==> config.mk <==
export PLATFORM = asap7
export DESIGN_NAME = gray_ptr_receiver_flat
export DESIGN_NICKNAME = d
export VERILOG_FILES = /design/src/rtl/gray_ptr_receiver_if.sv /design/src/rtl/gray_ptr_receiver.sv /design/src/flat_wrapper.sv
export SDC_FILE = /design/constraint.sdc
export NUM_CORES = 1
export LEC_CHECK = 0
export BUFFER_PORTS_ARGS = -buffer_cell BUFx2_ASAP7_75t_R
export CAP_MARGIN = 20
export CORE_ASPECT_RATIO = 0.6
export CORE_MARGIN = 1.5
export CORE_UTILIZATION = 59
export CORNER = WC
export CTS_CLUSTER_DIAMETER = 10
export CTS_CLUSTER_SIZE = 40
export DETAILED_ROUTE_END_ITERATION = 8
export GPL_TIMING_DRIVEN = 0
export HOLD_SLACK_MARGIN = 12.0
export PLACE_DENSITY = 0.89
export SYNTH_ARGS = -nofsm -noshare
export SYNTH_HDL_FRONTEND = slang
export SYNTH_SLANG_ARGS = --single-unit
==> constraint.sdc <==
# times in ps, capacitances in fF
create_clock -name clk -period 1500 [get_ports clk]
set_input_delay 75 -clock clk [delete_from_list [all_inputs] [get_ports clk]]
set_output_delay 75 -clock clk [all_outputs]
set_load 1 [all_outputs]
==> src/rtl/gray_ptr_receiver_if.sv <==
// Port bundle for the Gray write-pointer receiver.
// The master side drives the remote write pointer, the local next read pointer
// and the error clear. The slave side returns the read-domain status flags.
interface gray_ptr_receiver_if #(
  parameter int N = 4
);

  // Remote Gray write pointer, asynchronous to the receiving clock.
  logic [N:0] wgptr_async;
  // Local next Gray read pointer, synchronous to the receiving clock.
  logic [N:0] rgptr_next;
  // Synchronous clear of the sticky pointer error.
  logic       err_clr;

  // Registered status returned by the receiver.
  logic       empty;
  logic       almost_empty;
  logic [N:0] level;
  logic       ptr_err;
  logic [N:0] wgptr_sync;

  modport master (
    output wgptr_async,
    output rgptr_next,
    output err_clr,
    input  empty,
    input  almost_empty,
    input  level,
    input  ptr_err,
    input  wgptr_sync
  );

  modport slave (
    input  wgptr_async,
    input  rgptr_next,
    input  err_clr,
    output empty,
    output almost_empty,
    output level,
    output ptr_err,
    output wgptr_sync
  );

endinterface

==> src/rtl/gray_ptr_receiver.sv <==
// Read-domain receiver for an asynchronous FIFO write pointer.
// A Gray write pointer is brought through a flop chain. It is decoded against
// the local next read pointer to give registered empty, almost-empty and
// occupancy. A sticky error flags pointer steps that are not legal Gray code
// and occupancies that cannot exist.
module gray_ptr_receiver #(
  parameter int N           = 4,
  parameter int SYNC_STAGES = 2,
  parameter int AE_THRESH   = 1
) (
  input logic                clk,
  input logic                rst_n,
  gray_ptr_receiver_if.slave bus
);

  localparam int            PW       = N + 1;
  localparam logic [PW-1:0] AE_LVL   = PW'(AE_THRESH);
  localparam logic [PW-1:0] FULL_LVL = PW'(2 ** N);

  // Gray to binary: the MSB passes through, and each lower bit folds in every bit above it.
  function automatic logic [PW-1:0] gray2bin(input logic [PW-1:0] g);
    logic [PW-1:0] b;
    b[PW-1] = g[PW-1];
    for (int i = PW - 2; i >= 0; i--) begin
      b[i] = b[i+1] ^ g[i];
    end
    return b;
  endfunction

  // True when more than one bit is set. Clearing the lowest set bit leaves a
  // nonzero value only if another bit was also set.
  function automatic logic multi_bit(input logic [PW-1:0] x);
    return (x & (x - PW'(1))) != '0;
  endfunction

  // Synchronizer chain: stage 0 samples the asynchronous pointer. wq_s is the last stage.
  logic [PW-1:0] wq_p [SYNC_STAGES];
  logic [PW-1:0] wq_s;

  // Previous value of wq_s, used to catch illegal multi-bit Gray steps.
  logic [PW-1:0] wq_prev;

  // Combinational decode of both pointers.
  logic [PW-1:0] wbin_s;
  logic [PW-1:0] rbin_next;
  logic [PW-1:0] level_next;
  logic          empty_next;
  logic          ae_next;
  logic          step_err;
  logic          ovf_err;
  logic          err_set;

  // Registered status.
  logic [PW-1:0] level_q;
  logic          empty_q;
  logic          ae_q;
  logic          ptr_err_q;

  // Shift the remote pointer through the synchronizer with no logic between stages.
  always_ff @(posedge clk or negedge rst_n) begin
    if (!rst_n) begin
      for (int i = 0; i < SYNC_STAGES; i++) begin
        wq_p[i] <= '0;
      end
    end else begin
      wq_p[0] <= bus.wgptr_async;
      for (int i = 1; i < SYNC_STAGES; i++) begin
        wq_p[i] <= wq_p[i-1];
      end
    end
  end

  assign wq_s = wq_p[SYNC_STAGES-1];

  // ---- stage boundary: synchronized pointer -> decoded occupancy ----

  // Decode both pointers and form the next-state flags. The subtraction wraps
  // modulo 2^(N+1), so pointer wrap-around needs no special handling.
  always_comb begin
    wbin_s     = gray2bin(wq_s);
    rbin_next  = gray2bin(bus.rgptr_next);
    level_next = wbin_s - rbin_next;
    empty_next = (wq_s == bus.rgptr_next);
    ae_next    = (level_next <= AE_LVL);
    step_err   = multi_bit(wq_s ^ wq_prev);
    ovf_err    = (level_next > FULL_LVL);
    err_set    = step_err || ovf_err;
  end

  // Remember the last synchronized pointer for the Gray-step check.
  always_ff @(posedge clk or negedge rst_n) begin
    if (!rst_n) begin
      wq_prev <= '0;
    end else begin
      wq_prev <= wq_s;
    end
  end

  // Register occupancy and the empty/almost-empty flags on every edge.
  always_ff @(posedge clk or negedge rst_n) begin
    if (!rst_n) begin
      level_q <= '0;
      empty_q <= 1'b1;
      ae_q    <= 1'b1;
    end else begin
      level_q <= level_next;
      empty_q <= empty_next;
      ae_q    <= ae_next;
    end
  end

  // Sticky integrity error: a new error takes priority over a clear in the same cycle.
  always_ff @(posedge clk or negedge rst_n) begin
    if (!rst_n) begin
      ptr_err_q <= 1'b0;
    end else if (err_set) begin
      ptr_err_q <= 1'b1;
    end else if (bus.err_clr) begin
      ptr_err_q <= 1'b0;
    end
  end

  // ---- stage boundary: registered status -> outputs ----

  assign bus.empty        = empty_q;
  assign bus.almost_empty = ae_q;
  assign bus.level        = level_q;
  assign bus.ptr_err      = ptr_err_q;
  assign bus.wgptr_sync   = wq_s;

endmodule
==> src/flat_wrapper.sv <==
// flat-port wrapper written by rule: the top's interface ports become plain ports
module gray_ptr_receiver_flat 
#(
  parameter int N           = 4,
  parameter int SYNC_STAGES = 2,
  parameter int AE_THRESH   = 1
)
  (clk, rst_n, bus_wgptr_async, bus_rgptr_next, bus_err_clr, bus_empty, bus_almost_empty, bus_level, bus_ptr_err, bus_wgptr_sync);
  gray_ptr_receiver_if #(.N(N)) bus_i ();
  input logic clk;
  input logic rst_n;
  input wire logic [$bits(bus_i.wgptr_async)-1:0] bus_wgptr_async;
  input wire logic [$bits(bus_i.rgptr_next)-1:0] bus_rgptr_next;
  input wire logic [$bits(bus_i.err_clr)-1:0] bus_err_clr;
  output wire logic [$bits(bus_i.empty)-1:0] bus_empty;
  output wire logic [$bits(bus_i.almost_empty)-1:0] bus_almost_empty;
  output wire logic [$bits(bus_i.level)-1:0] bus_level;
  output wire logic [$bits(bus_i.ptr_err)-1:0] bus_ptr_err;
  output wire logic [$bits(bus_i.wgptr_sync)-1:0] bus_wgptr_sync;
  assign bus_i.wgptr_async = bus_wgptr_async;
  assign bus_i.rgptr_next = bus_rgptr_next;
  assign bus_i.err_clr = bus_err_clr;
  assign bus_empty = bus_i.empty;
  assign bus_almost_empty = bus_i.almost_empty;
  assign bus_level = bus_i.level;
  assign bus_ptr_err = bus_i.ptr_err;
  assign bus_wgptr_sync = bus_i.wgptr_sync;
  gray_ptr_receiver #(.N(N), .SYNC_STAGES(SYNC_STAGES), .AE_THRESH(AE_THRESH)) u_core (.clk(clk), .rst_n(rst_n), .bus(bus_i));
endmodule
After elaboration in Yosys (flattened, before gate mapping)
Cells that the tools add are included.
Word-level totals
  register bits after elaboration: 23
  input port bits: 13
  output and inout port bits: 13
  word-level logic and storage cells: 27
Cells by class
  $add $sub $neg: 2
  $lt $le $gt $ge: 2
  equal/unequal tests: 1
  muxes and demuxes: 2
  bitwise operators: 10
  reductions and logical operators: 3
Operators with widths (count)
  1-bit XOR: 8
  5-bit bitwise AND: 1
  5-bit equality test: 1
  5-bit > comparator (second input constant): 1
  5-bit by 1-bit less-or-equal comparator with 1-bit output (second input constant): 1
  5-bit nonzero test: 1
  5-bit by 1-bit subtractor with 5-bit output (second input constant): 1
  5-bit subtractor: 1
  5-bit XOR: 1
  1-bit two-way mux: 2
  2-bit nonzero test: 1
  1-bit logical OR: 1

Longest topological paths before layout
Gate-level depths: netlist of run 1.
  depth after elaboration: 8
  gate-level depth with buffers: 11
  depth with buffers taken out: 11

Worst setup path after synthesis of run 1
Ideal clock, no wire load.
  kind: flip-flop to flip-flop
  start point: reg u_core.wq_p, in the netlist u_core.bus.wgptr_sync[4]
  end point: reg u_core.ptr_err_q, in the netlist u_core.bus.ptr_err
  arrival: 621.8 ps
  path slack: 839.3 ps
  cell stages (with the launch flop): 12
  buffers on the path: 0
  path through: DFFASRHQNx1 XNOR2x2 XNOR2x1 XNOR2x2 XNOR2x2 AND2x2 FAx1 INVx1 AO21x1 OA211x2 OR3x1 AOI22x1
On the way
  word-level cells in the longest chain between the ends: 8
  elaborated cells on any way between the ends: 13
  classes of those cells: add/sub: 2; order compare: 1; mux: 1; bitwise: 6; reduce/logical: 3
RTL lines
  start, declared: line gray_ptr_receiver.sv:37  | logic [PW-1:0] wq_p [SYNC_STAGES];
  start signal, assigned by index: line gray_ptr_receiver.sv:68  | wq_p[i] <= wq_p[i-1];
  1-bit XOR (4 in a row): line gray_ptr_receiver.sv:25  | b[i] = b[i+1] ^ g[i];
  5-bit subtractor: line gray_ptr_receiver.sv:82  | level_next = wbin_s - rbin_next;
  5-bit > comparator: line gray_ptr_receiver.sv:86  | ovf_err = (level_next > FULL_LVL);
  1-bit logical OR *: line gray_ptr_receiver.sv:87  | err_set = step_err || ovf_err;
  1-bit two-way mux / 2-bit nonzero test (equally long branches)
  end signal, assigned: line gray_ptr_receiver.sv:115  | ptr_err_q <= 1'b0;
  end signal, assigned: line gray_ptr_receiver.sv:117  | ptr_err_q <= 1'b1;
  end signal, assigned: line gray_ptr_receiver.sv:119  | ptr_err_q <= 1'b0;
  end, declared: line gray_ptr_receiver.sv:57  | logic ptr_err_q;
Mark *: on every way between the ends. The rest lies on a longest branch, timed or not.
A chain may end at the register's enable or synchronous reset.

Worst setup path in the final report of run 1
Ends and elaborated chain as after synthesis.

==> impl_metrics.env, run 1 <==
export IMPL_status="completed"
export IMPL_finalNetCount=180
export IMPL_vias=1036
export IMPL_netlist_top_cells_area="DFFASRHQNx1 (50%), XNOR2x2 (11%), XOR2x2 (6.4%), INVx1 (6.0%), XNOR2x1 (3.0%)"
export IMPL_clock_sinks=23
export IMPL_antennaDiodeCount=0
export IMPL_h_tree_depth=1
export IMPL_dpl_instance_area_sq_um=21.1
export IMPL_grt_max_degree=24
export IMPL_synth_cells=108
export IMPL_grt_pass1_wl_um=422
export IMPL_max_clock_freq_mhz=1420
export IMPL_wirelength_um=258
export IMPL_avgSynthCellArea_sq_um=0.161
export IMPL_worstSetupStartpointType="flop"
export IMPL_synth_compound_area_frac=0.0753
export IMPL_syn2layout_area_growth_pct=25.9
export IMPL_fp_dieH_um=7.21
export IMPL_p_leak_nw=184
export IMPL_synth_fa_ha_area_frac=0.0117
export IMPL_critPathArrivalTime_ps=745
export IMPL_synthTopCellsByCount="INVx1 (24), DFFASRHQNx1 (23), XNOR2x2 (12)"
export IMPL_n_fill_cell=143
export IMPL_io_buffers=25
export IMPL_ant_nets=0
export IMPL_regArea_sq_um=8.72
export IMPL_synth_top_area_cell="DFFASRHQNx1"
export IMPL_drive_above_1_share=0.424
export IMPL_reg2regPathDepth=11
export IMPL_crit_start="u_core.bus.wgptr_sync[4]"
export IMPL_row_count=15
export IMPL_period_needed_ps=704
export IMPL_yosys_cell_count_top_type="INVx1"
export IMPL_ys_ff_latch=23
export IMPL_worst_pin_slew_ps=151
export IMPL_fin_area_sq_um=21.9
export IMPL_clock_latency_ps=72
export IMPL_ys_seq_area_frac=0.500
export IMPL_required_ps=1541
export IMPL_path_class="flop to flop"
export IMPL_gp_congestion=0.476
export IMPL_synth_flop_cell="DFFASRHQNx1"
export IMPL_root_buffer="BUFx2"
export IMPL_skew_ps=8.65
export IMPL_crit_fanout=6
export IMPL_multi_input_area_sq_um=7.17
export IMPL_via_per_inst=5.31
export IMPL_wl_m4_um=21
export IMPL_ctsResizeCount=0
export IMPL_dr_pass1_iters=4
export IMPL_die_area_sq_um=72.2
export IMPL_instances_no_fill=195
export IMPL_cts_setup_buffers=0
export IMPL_post_dp_hpwl_um=216
export IMPL_maxSlewHeadroom=0.528
export IMPL_ir_drop_v=0.000507
export IMPL_maxCapViolations=0
export IMPL_p_per_area_mw_per_mm2=1800
export IMPL_cts_tree="done"
export IMPL_place_inst=185
export IMPL_end_kind="flop"
export IMPL_min_path_type="input pin to async pin"
export IMPL_io_pins=26
export IMPL_netlist_area_leader_share=0.500
export IMPL_fin_crit_sh=0.470
export IMPL_setup_viol=0
export IMPL_cts_buffer_depth=2
export IMPL_hold_violations=0
export IMPL_drt_iter0_drc=23
export IMPL_wl_m3_um=139
export IMPL_synth_comb_area_leader="XOR/XNOR gates"
export IMPL_grt_total_usage=0.0460
export IMPL_wire_per_inst_um=1.32
export IMPL_slew_viol_final=0
export IMPL_die_x_um=10.0
export IMPL_gr_total_overflow=0
export IMPL_first_global_vias=1006
export IMPL_wl_m2_um=88
export IMPL_netlist_area_sq_um=17.4
export IMPL_ys_warn_count=1
export IMPL_yosys_area_share_simple=0.110
export IMPL_drc=0
export IMPL_yosys_area_share_xor_xnor=0.215
export IMPL_cts_buffers=3
export IMPL_synth_cell_types=24
export IMPL_async_flop_share=1.00
export IMPL_initial_utilization=0.618
export IMPL_r2r_start="u_core.bus.wgptr_sync[4]"
export IMPL_grt_setup_unrepaired="false"
export IMPL_core_sq_um=28.2
export IMPL_path_clk_slew_ps=60
export IMPL_tns_ps=0
==> state kept, by name, indices dropped and copies added, names as in the netlist <==
register                 flops
u_core.bus.wgptr_sync        5
u_core.wq_p                  5
u_core.bus.level             5
u_core.bus.almost_empty      1
u_core.bus.empty             1
u_core.wq_prev               5
u_core.bus.ptr_err           1
==> placed cells by master, fill, tap and decap left out, drive strengths merged <==
cell type / instances
AND2: 2
AND3: 1
AND4: 2
AND5: 1
AO21: 2
AO22: 1
AOI22: 1
BUF: 41
DFFASRHQN: 23
FA: 1
INV: 24
NAND2: 5
NOR2: 4
OA21: 3
OA211: 2
OA222: 1
OAI22: 1
OR3: 4
TIEHI: 23
XNOR2: 15
XOR2: 8
==> timing repair <==
item                                   in CTS  in global routing
hold buffers                                5                  1
setup endpoints to repair                   0                  0
endpoints found under the hold margin       5                  1
==> metrics by stage <==
step / power (W) / hold WS [ps] / utilization / setup slack, ps
6_report: 0.0000394 / 14.7 / 0.778 / 796
4_1_cts: 0.0000397 / 16.2 / 0.775 / 795
2_1_floorplan: 0.0000279 / 32.2 / - / 839
3_3_place_gp: 0.0000315 / 67.4 / 0.747 / 815
5_1_grt: 0.0000410 / 12.7 / 0.778 / 773
3_5_place_dp: 0.0000319 / 68.8 / 0.747 / 805
==> worst max-delay path: stages (launching register included) <==
cell and delay (ps):
DFFASRHQNx1 131, XNOR2x2 84, XNOR2x1 54, XNOR2x2 65
XNOR2x2 58, AND2x2 33, FAx1 30, INVx1 29
AO21x1 42, OA211x2 55, OR3x1 62, AOI22x1 28
==> logic make-up (layout without fill, tap and decap cells) <==
kind of cell,Yosys count,count (layout)
buffers and inverters,30,65
DFF,23,23
xor gates and xnor gates,23,23
other,1,23
adders and majority gates,1,1
AOI/OAI and AO/OA,11,11
and+or+nand+nor,19,19
==> report_power, final <==
part / total [W] / leakage (nW) / switching, W / internal [W]
logic: 0.0000158 / 120 / 0.00000759 / 0.00000807
registers: 0.0000157 / 56.8 / 0.000000824 / 0.0000149
clock network: 0.00000790 / 7.07 / 0.00000409 / 0.00000380
total: 0.0000394 / 184 / 0.0000125 / 0.0000267
==> layout make-up <==
cell class	instances	area share
sequential	23	0.397
multi-input combinational	54	0.327
timing repair buffer	31	0.103
inverter	24	0.0478
tie	23	0.0458
tap	30	0.0399
buffer	6	0.0199
clock buffer	4	0.0193
==> final timing paths <==
check	to	slack, ps
setup / recovery	u_core.bus.ptr_err	796
max in group asynchronous	u_core.bus.empty	1406
setup reg to reg	u_core.bus.ptr_err	796
min in group clk	u_core.wq_p[9]	18
hold / removal	u_core.wq_prev[4]	15
hold reg to reg	u_core.bus.wgptr_sync[2]	66
==> routing by layer <==
layer / vias up / part of all wire / track usage
M1: 408 / - / -
M2: 567 / 0.34 / 0.0832
M3: 47 / 0.54 / 0.101
M4: 14 / 0.081 / 0.0260
M5: 0 / 0.035 / 0.0134
M6: 0 / 0 / 0
M7: - / 0 / 0
No activity file was read; power rests on OpenSTA's default activity.
==> inputs of run 2 (changes only) <==
ABC_AREA = 1   (was not set)
CORE_UTILIZATION = 56   (was 59)
PLACE_DENSITY = 0.84   (was 0.89)
clock period = 670 ps   (was 1500 ps; I/O delays follow)
==> run 2 against run 1 <==
  * Clock power grew 82%
  * Area after synthesis grew 17%
  * Sequential cell count is the same
  * Hold slack gained 4.9 ps
  * Sequential power grew 110%
==> impl_metrics.env, run 2 <==
export IMPL_path_class="flop to flop"
export IMPL_gp_congestion=0.498
export IMPL_root_buffer="BUFx2"
export IMPL_ir_drop_v=0.00103
export IMPL_hold_buffers=20
export IMPL_die_x_um=10.8
export IMPL_p_leak_nw=220
export IMPL_status="completed"
export IMPL_clock_latency_ps=75
export IMPL_ys_warn_count=1
export IMPL_io_pins=26
export IMPL_fin_crit_sh=0.958
export IMPL_ys_ff_latch=23
export IMPL_synth_cell_types=22
export IMPL_worst_slack_ps=28.4
export IMPL_synthTopCellsByCount="INVx1 (25), DFFASRHQNx1 (23), OAI21x1 (16)"
export IMPL_ctsResizeCount=0
export IMPL_min_path_type="input pin to flop"
export IMPL_row_count=16
export IMPL_yosys_cell_count_top_type="INVx1"
export IMPL_setup_viol=0
export IMPL_skew_ps=8.55
export IMPL_end_kind="flop"
export IMPL_io_buffers=25
export IMPL_p_per_area_mw_per_mm2=3210
export IMPL_critPathArrivalTime_ps=691
export IMPL_drive_above_1_share=0.385
export IMPL_clock_sinks=23
export IMPL_required_ps=719
export IMPL_avgSynthCellArea_sq_um=0.144
export IMPL_layout_common_cells="BUFx2 (53), INVx1 (25), DFFASRHQNx1 (23), TIEHIx1 (23), OAI21x1 (16)"
export IMPL_grt_max_degree=22
export IMPL_place_inst=221
export IMPL_grt_total_usage=0.0594
export IMPL_wire_per_inst_um=1.50
export IMPL_instances_no_fill=245
export IMPL_max_clock_freq_mhz=1560
export IMPL_core_sq_um=33.6
export IMPL_post_dp_hpwl_um=287
export IMPL_via_per_inst=5.67
export IMPL_cts_tree="done"
export IMPL_fp_dieH_um=7.68
export IMPL_slew_viol_final=0
export IMPL_h_tree_depth=1
export IMPL_netlist_area_sq_um=20.4
export IMPL_ys_seq_area_frac=0.427
export IMPL_syn2layout_area_growth_pct=26.8
export IMPL_synth_cells=142
export IMPL_hold_violations=0
export IMPL_gr_total_overflow=0
export IMPL_die_area_sq_um=82.9
export IMPL_cts_buffers=3
export IMPL_worst_pin_slew_ps=143
export IMPL_rrSetupSlack_ps=28
export IMPL_cts_setup_buffers=0
export IMPL_synth_flop_cell="DFFASRHQNx1"
export IMPL_antennaDiodeCount=0
export IMPL_drt_iter0_drc=6
export IMPL_tns_ps=0
export IMPL_netlist_top_cells_area="DFFASRHQNx1 (43%), OAI21x1 (9.1%), AOI21x1 (6.3%), NOR2x1 (6.0%), NAND2x1 (5.6%)"
export IMPL_period_needed_ps=642
export IMPL_power_w=0.0000832
export IMPL_first_global_vias=1420
export IMPL_finalNetCount=228
export IMPL_cts_buffer_depth=2
export IMPL_worstSetupStartpointType="flop"
export IMPL_grt_setup_unrepaired="false"
export IMPL_path_clk_slew_ps=65
export IMPL_initial_utilization=0.608
export IMPL_wirelength_um=367
export IMPL_grt_pass1_wl_um=624
export IMPL_maxSlewHeadroom=0.552
export IMPL_final_common_cell="BUFx2"
export IMPL_maxCapViolations=0
export IMPL_dr_pass1_iters=2
export IMPL_crit_fanout=6
export IMPL_synth_top_area_cell="DFFASRHQNx1"
export IMPL_vias=1389
export IMPL_ant_nets=0
export IMPL_netlist_area_leader_share=0.427
export IMPL_pre_cts_ws_ps=42.0
export IMPL_drc=0
export IMPL_async_flop_share=1.00
[run 2: cell types whose count changed after synthesis, sizes merged, moves of 2 or more]
cell and change:
XNOR2 -9, AND4 -2, OA21 -3, INV +3
OAI21 +16, MAJ +2, NAND2 +11, OR3 -4
NOR2 +14, AOI21 +11
[run 2: metal layers]
| metal | up-vias | wire length (um) | global-route usage |
|---|---|---|---|
| M4 | 17 | 31 | 0.0215 |
| M3 | 67 | 196 | 0.135 |
| M7 | - | 0 | 0 |
| M2 | 759 | 127 | 0.117 |
| M1 | 546 | - | - |
| M5 | 0 | 11 | 0.0124 |
| M6 | 0 | 0 | 0 |
[run 2: critical path: stages, from the launching register on]
cell	delay [ps]
DFFASRHQNx1	141
XOR2x2	82
NAND2x1	32
AOI21x1	46
OAI21x1	30
NAND2x2	34
NOR2x2	27
FAx1	48
AND3x1	54
NOR2x1	25
AND2x4	36
NOR2x2	17
OAI21x1	23
NAND2x2	18
[run 2: power by group]
part | internal [W] | switching [W]
registers | 0.0000308 | 0.00000170
logic | 0.0000156 | 0.0000204
clock network | 0.00000429 | 0.0000101
[run 2: path summary, 6_finish.rpt]
| path | from | endpoint | cells past startpoint |
|---|---|---|---|
| setup / recovery | u_core.bus.wgptr_sync[4] | u_core.bus.ptr_err | 13 |
| hold / removal | bus_err_clr | u_core.bus.ptr_err | 5 |
| setup reg to reg | u_core.bus.wgptr_sync[4] | u_core.bus.ptr_err | 13 |
| hold reg to reg | u_core.wq_p[8] | u_core.bus.wgptr_sync[3] | 1 |
| max in group asynchronous | rst_n | u_core.bus.level[1] | 5 |
| min in group asynchronous | rst_n | u_core.bus.empty | 5 |
[run 2: logic make-up (layout without fill, tap and decap cells)]
kind of cell,after synthesis,in the layout,share of synthesized area
simple gates,40,40,0.198
buf+inv,32,81,0.0771
compound gates,30,30,0.171
flops,23,23,0.427
xor+xnor,13,13,0.102
fa+ha+maj,3,3,0.0228
other cells,1,23,0.00214
[run 2: area by class of cell]
| type | count | area, sq um |
|---|---|---|
| fillers | 158 | 7.68 |
| plain buffers | 5 | 0.365 |
| inverters | 27 | 1.21 |
| flip-flops and latches | 23 | 8.72 |
| clock inverters | 1 | 0.0875 |
| repair buffers | 45 | 3.28 |
| multi-input cells | 86 | 10.1 |
| tie cells | 23 | 1.01 |
| clock buffers | 3 | 0.219 |
| well taps | 32 | 0.933 |
[run 2: metrics by stage]
| stage | hold WS (ps) | cell area [sq um] | utilization |
|---|---|---|---|
| floorplan | -9.34 | 21.4 | - |
| global route | 19.3 | 25.9 | 0.771 |
| finish | 19.6 | 25.9 | 0.771 |
| global placement | 40.4 | 24.1 | 0.719 |
| CTS | 17.6 | 25.9 | 0.771 |
| detailed placement | 40.4 | 24.1 | 0.719 |
==> inputs of run 3 (changes only) <==
--- a/config.mk
+++ b/config.mk
@@ -16,5 +16,4 @@
 export CTS_CLUSTER_SIZE = 40
 export DETAILED_ROUTE_END_ITERATION = 8
-export GPL_TIMING_DRIVEN = 0
 export HOLD_SLACK_MARGIN = 12.0
 export PLACE_DENSITY = 0.84
==> constraint.sdc (replaced) <==
# times in ps, capacitances in fF
create_clock -name clk -period 670 [get_ports clk]
set_input_delay 100.5 -clock clk [delete_from_list [all_inputs] [get_ports clk]]
set_output_delay 100.5 -clock clk [all_outputs]
set_load 1 [all_outputs]
==> run 3 against run 2 <==
  * Global-route usage decreased by 0.75 points
  * Die area is the same
  * Wire length is 11% lower
  * Count of clock-buffer cells in the layout up 1
  * Fmax rose by 1.8%
  * Design area down 4.9%
  * Register-to-register slack improved by 11 ps
  * Critical path depth did not move
  * First-iteration DRC count shrank 17%
  * Critical endpoint unchanged
==> impl_metrics.env, run 3 (synthesis gave the netlist of run 2 again) <==
export IMPL_grt_total_usage=0.0518
export IMPL_grt_setup_unrepaired="false"
export IMPL_setup_viol=0
export IMPL_hold_violations=0
export IMPL_cp_slowest_cell="DFFASRHQNx1"
export IMPL_clock_sinks=23
export IMPL_grt_max_degree=24
export IMPL_worst_slack_ps=39.5
export IMPL_ir_drop_v=0.00111
export IMPL_maxCapViolations=0
export IMPL_ctsResizeCount=0
export IMPL_path_buf_inv=0
export IMPL_io_buffers=25
export IMPL_layout_common_cells="BUFx2 (34), INVx1 (25), DFFASRHQNx1 (23), TIEHIx1 (23), OAI21x1 (16)"
export IMPL_path_class="flop to flop"
export IMPL_post_route_util=0.734
export IMPL_grt_pass1_wl_um=552
export IMPL_die_area_sq_um=82.9
export IMPL_core_sq_um=33.6
export IMPL_first_global_vias=1297
export IMPL_drc=0
export IMPL_tns_ps=0
export IMPL_drt_iter0_drc=5
export IMPL_wirelength_um=328
export IMPL_p_per_area_mw_per_mm2=3460
export IMPL_required_ps=717
export IMPL_worstSetupStartpointType="flop"
export IMPL_clock_latency_ps=73
export IMPL_hold_slack_ps=39.4
export IMPL_reg2regPathDepth=13
export IMPL_cts_buffers=3
export IMPL_wire_per_inst_um=1.45
export IMPL_max_clock_freq_mhz=1590
export IMPL_cts_setup_buffers=0
export IMPL_min_path_type="input pin to async pin"
export IMPL_p_leak_nw=205
export IMPL_status="completed"
export IMPL_maxSlewHeadroom=0.521
export IMPL_skew_ps=7.89
export IMPL_period_needed_ps=630
export IMPL_wl_m2_um=111
export IMPL_path_clk_slew_ps=62
export IMPL_wl_m3_um=174
export IMPL_timing_rr_end="u_core.bus.ptr_err"
export IMPL_critPathArrivalTime_ps=678
export IMPL_n_fill_cell=188
export IMPL_slew_viol_final=0
export IMPL_wl_m4_um=29
export IMPL_ant_nets=0
export IMPL_path_cells="XOR2x2 > NAND2x1 > AOI21x1 > OAI21x1 > NAND2x2 > NOR2x2 > FAx1 > AND3x1 > NOR2x1 > AND2x4 > NOR2x2 > OAI21x1 > NAND2x2"
export IMPL_die_x_um=10.8
export IMPL_cts_buffer_depth=2
export IMPL_h_tree_depth=1
export IMPL_via_per_inst=5.67
export IMPL_syn2layout_area_growth_pct=20.6
export IMPL_cp_depth=13
export IMPL_cts_tree="done"
export IMPL_pre_cts_ws_ps=56.3
export IMPL_dr_pass1_iters=2
export IMPL_critPathMaxStageDelay_ps=132
export IMPL_root_buffer="BUFx2"
export IMPL_worst_pin_slew_ps=153
export IMPL_fp_dieH_um=7.68
export IMPL_rrSetupSlack_ps=40
export IMPL_end_kind="flop"
export IMPL_io_pins=26
export IMPL_final_common_cell="BUFx2"
export IMPL_antennaDiodeCount=0
export IMPL_gp_congestion=0.501
export IMPL_gr_total_overflow=0
export IMPL_drive_above_1_share=0.325
export IMPL_fin_crit_sh=0.941
export IMPL_crit_fanout=5
export IMPL_row_count=16
export IMPL_initial_utilization=0.608
export IMPL_critical_path_top_delay_family="simple AND/OR/NAND/NOR gates"
export IMPL_r2r_start="u_core.bus.wgptr_sync[3]"
export IMPL_post_dp_hpwl_um=286
export IMPL_finalNetCount=209
export IMPL_vias=1282
[run 3: changes by cell type in the layout (fill, tap and decap cells not counted)]
| cell | change |
|---|---|
| BUFx10 | +1 |
| BUFx2 | -19 |
| INVx4 | -1 |
[run 3: final cells by class]
type                            instances  area [sq um]  area share
Tap cell                               32         0.933      0.0379
Sequential cell                        23          8.72       0.354
Inverter                               27          1.21      0.0491
Clock buffer                            4         0.423      0.0172
Tie cell                               23          1.01      0.0408
Multi-Input combinational cell         86          10.1       0.409
Timing Repair Buffer                   31          2.26      0.0917
[run 3: worst max path at each step]
stage                                        start                  to  slack (ps)
after global routing      u_core.bus.wgptr_sync[3]  u_core.bus.ptr_err          23
after global placement    u_core.bus.wgptr_sync[3]  u_core.bus.ptr_err          70
after detailed placement  u_core.bus.wgptr_sync[3]  u_core.bus.ptr_err          56
after CTS                 u_core.bus.wgptr_sync[3]  u_core.bus.ptr_err          46
after floorplan           u_core.bus.wgptr_sync[4]  u_core.bus.ptr_err          81
final                     u_core.bus.wgptr_sync[3]  u_core.bus.ptr_err          40
[run 3: power breakdown]
group          internal, W  switching, W  leakage, nW
Sequential       0.0000308    0.00000156         56.9
Combinational    0.0000145     0.0000201          141
Clock           0.00000853    0.00000957         7.07
Total            0.0000538     0.0000312          205
[run 3: timing repair]
| action | CTS | global route |
|---|---|---|
| endpoints found under the hold margin | 0 | 5 |
| setup endpoints to repair | 0 | 0 |
| hold buffers | 0 | 5 |
[run 3: metal layers]
metal,global-route usage,up-vias,part of all wire
M1,-,508,-
M6,0,0,0
M3,0.118,56,0.53
M5,0.00927,0,0.037
M4,0.0230,16,0.088
M7,0,-,0
M2,0.0997,702,0.34
[run 3: metrics by stage]
step                total power [W]  instances  cell area, sq um
floorplan                 0.0000602        164              21.4
global placement          0.0000671        217              23.9
detailed placement        0.0000678        217              23.9
CTS                       0.0000854        221              24.3
global route              0.0000887        226              24.6
finish                    0.0000853        226              24.6
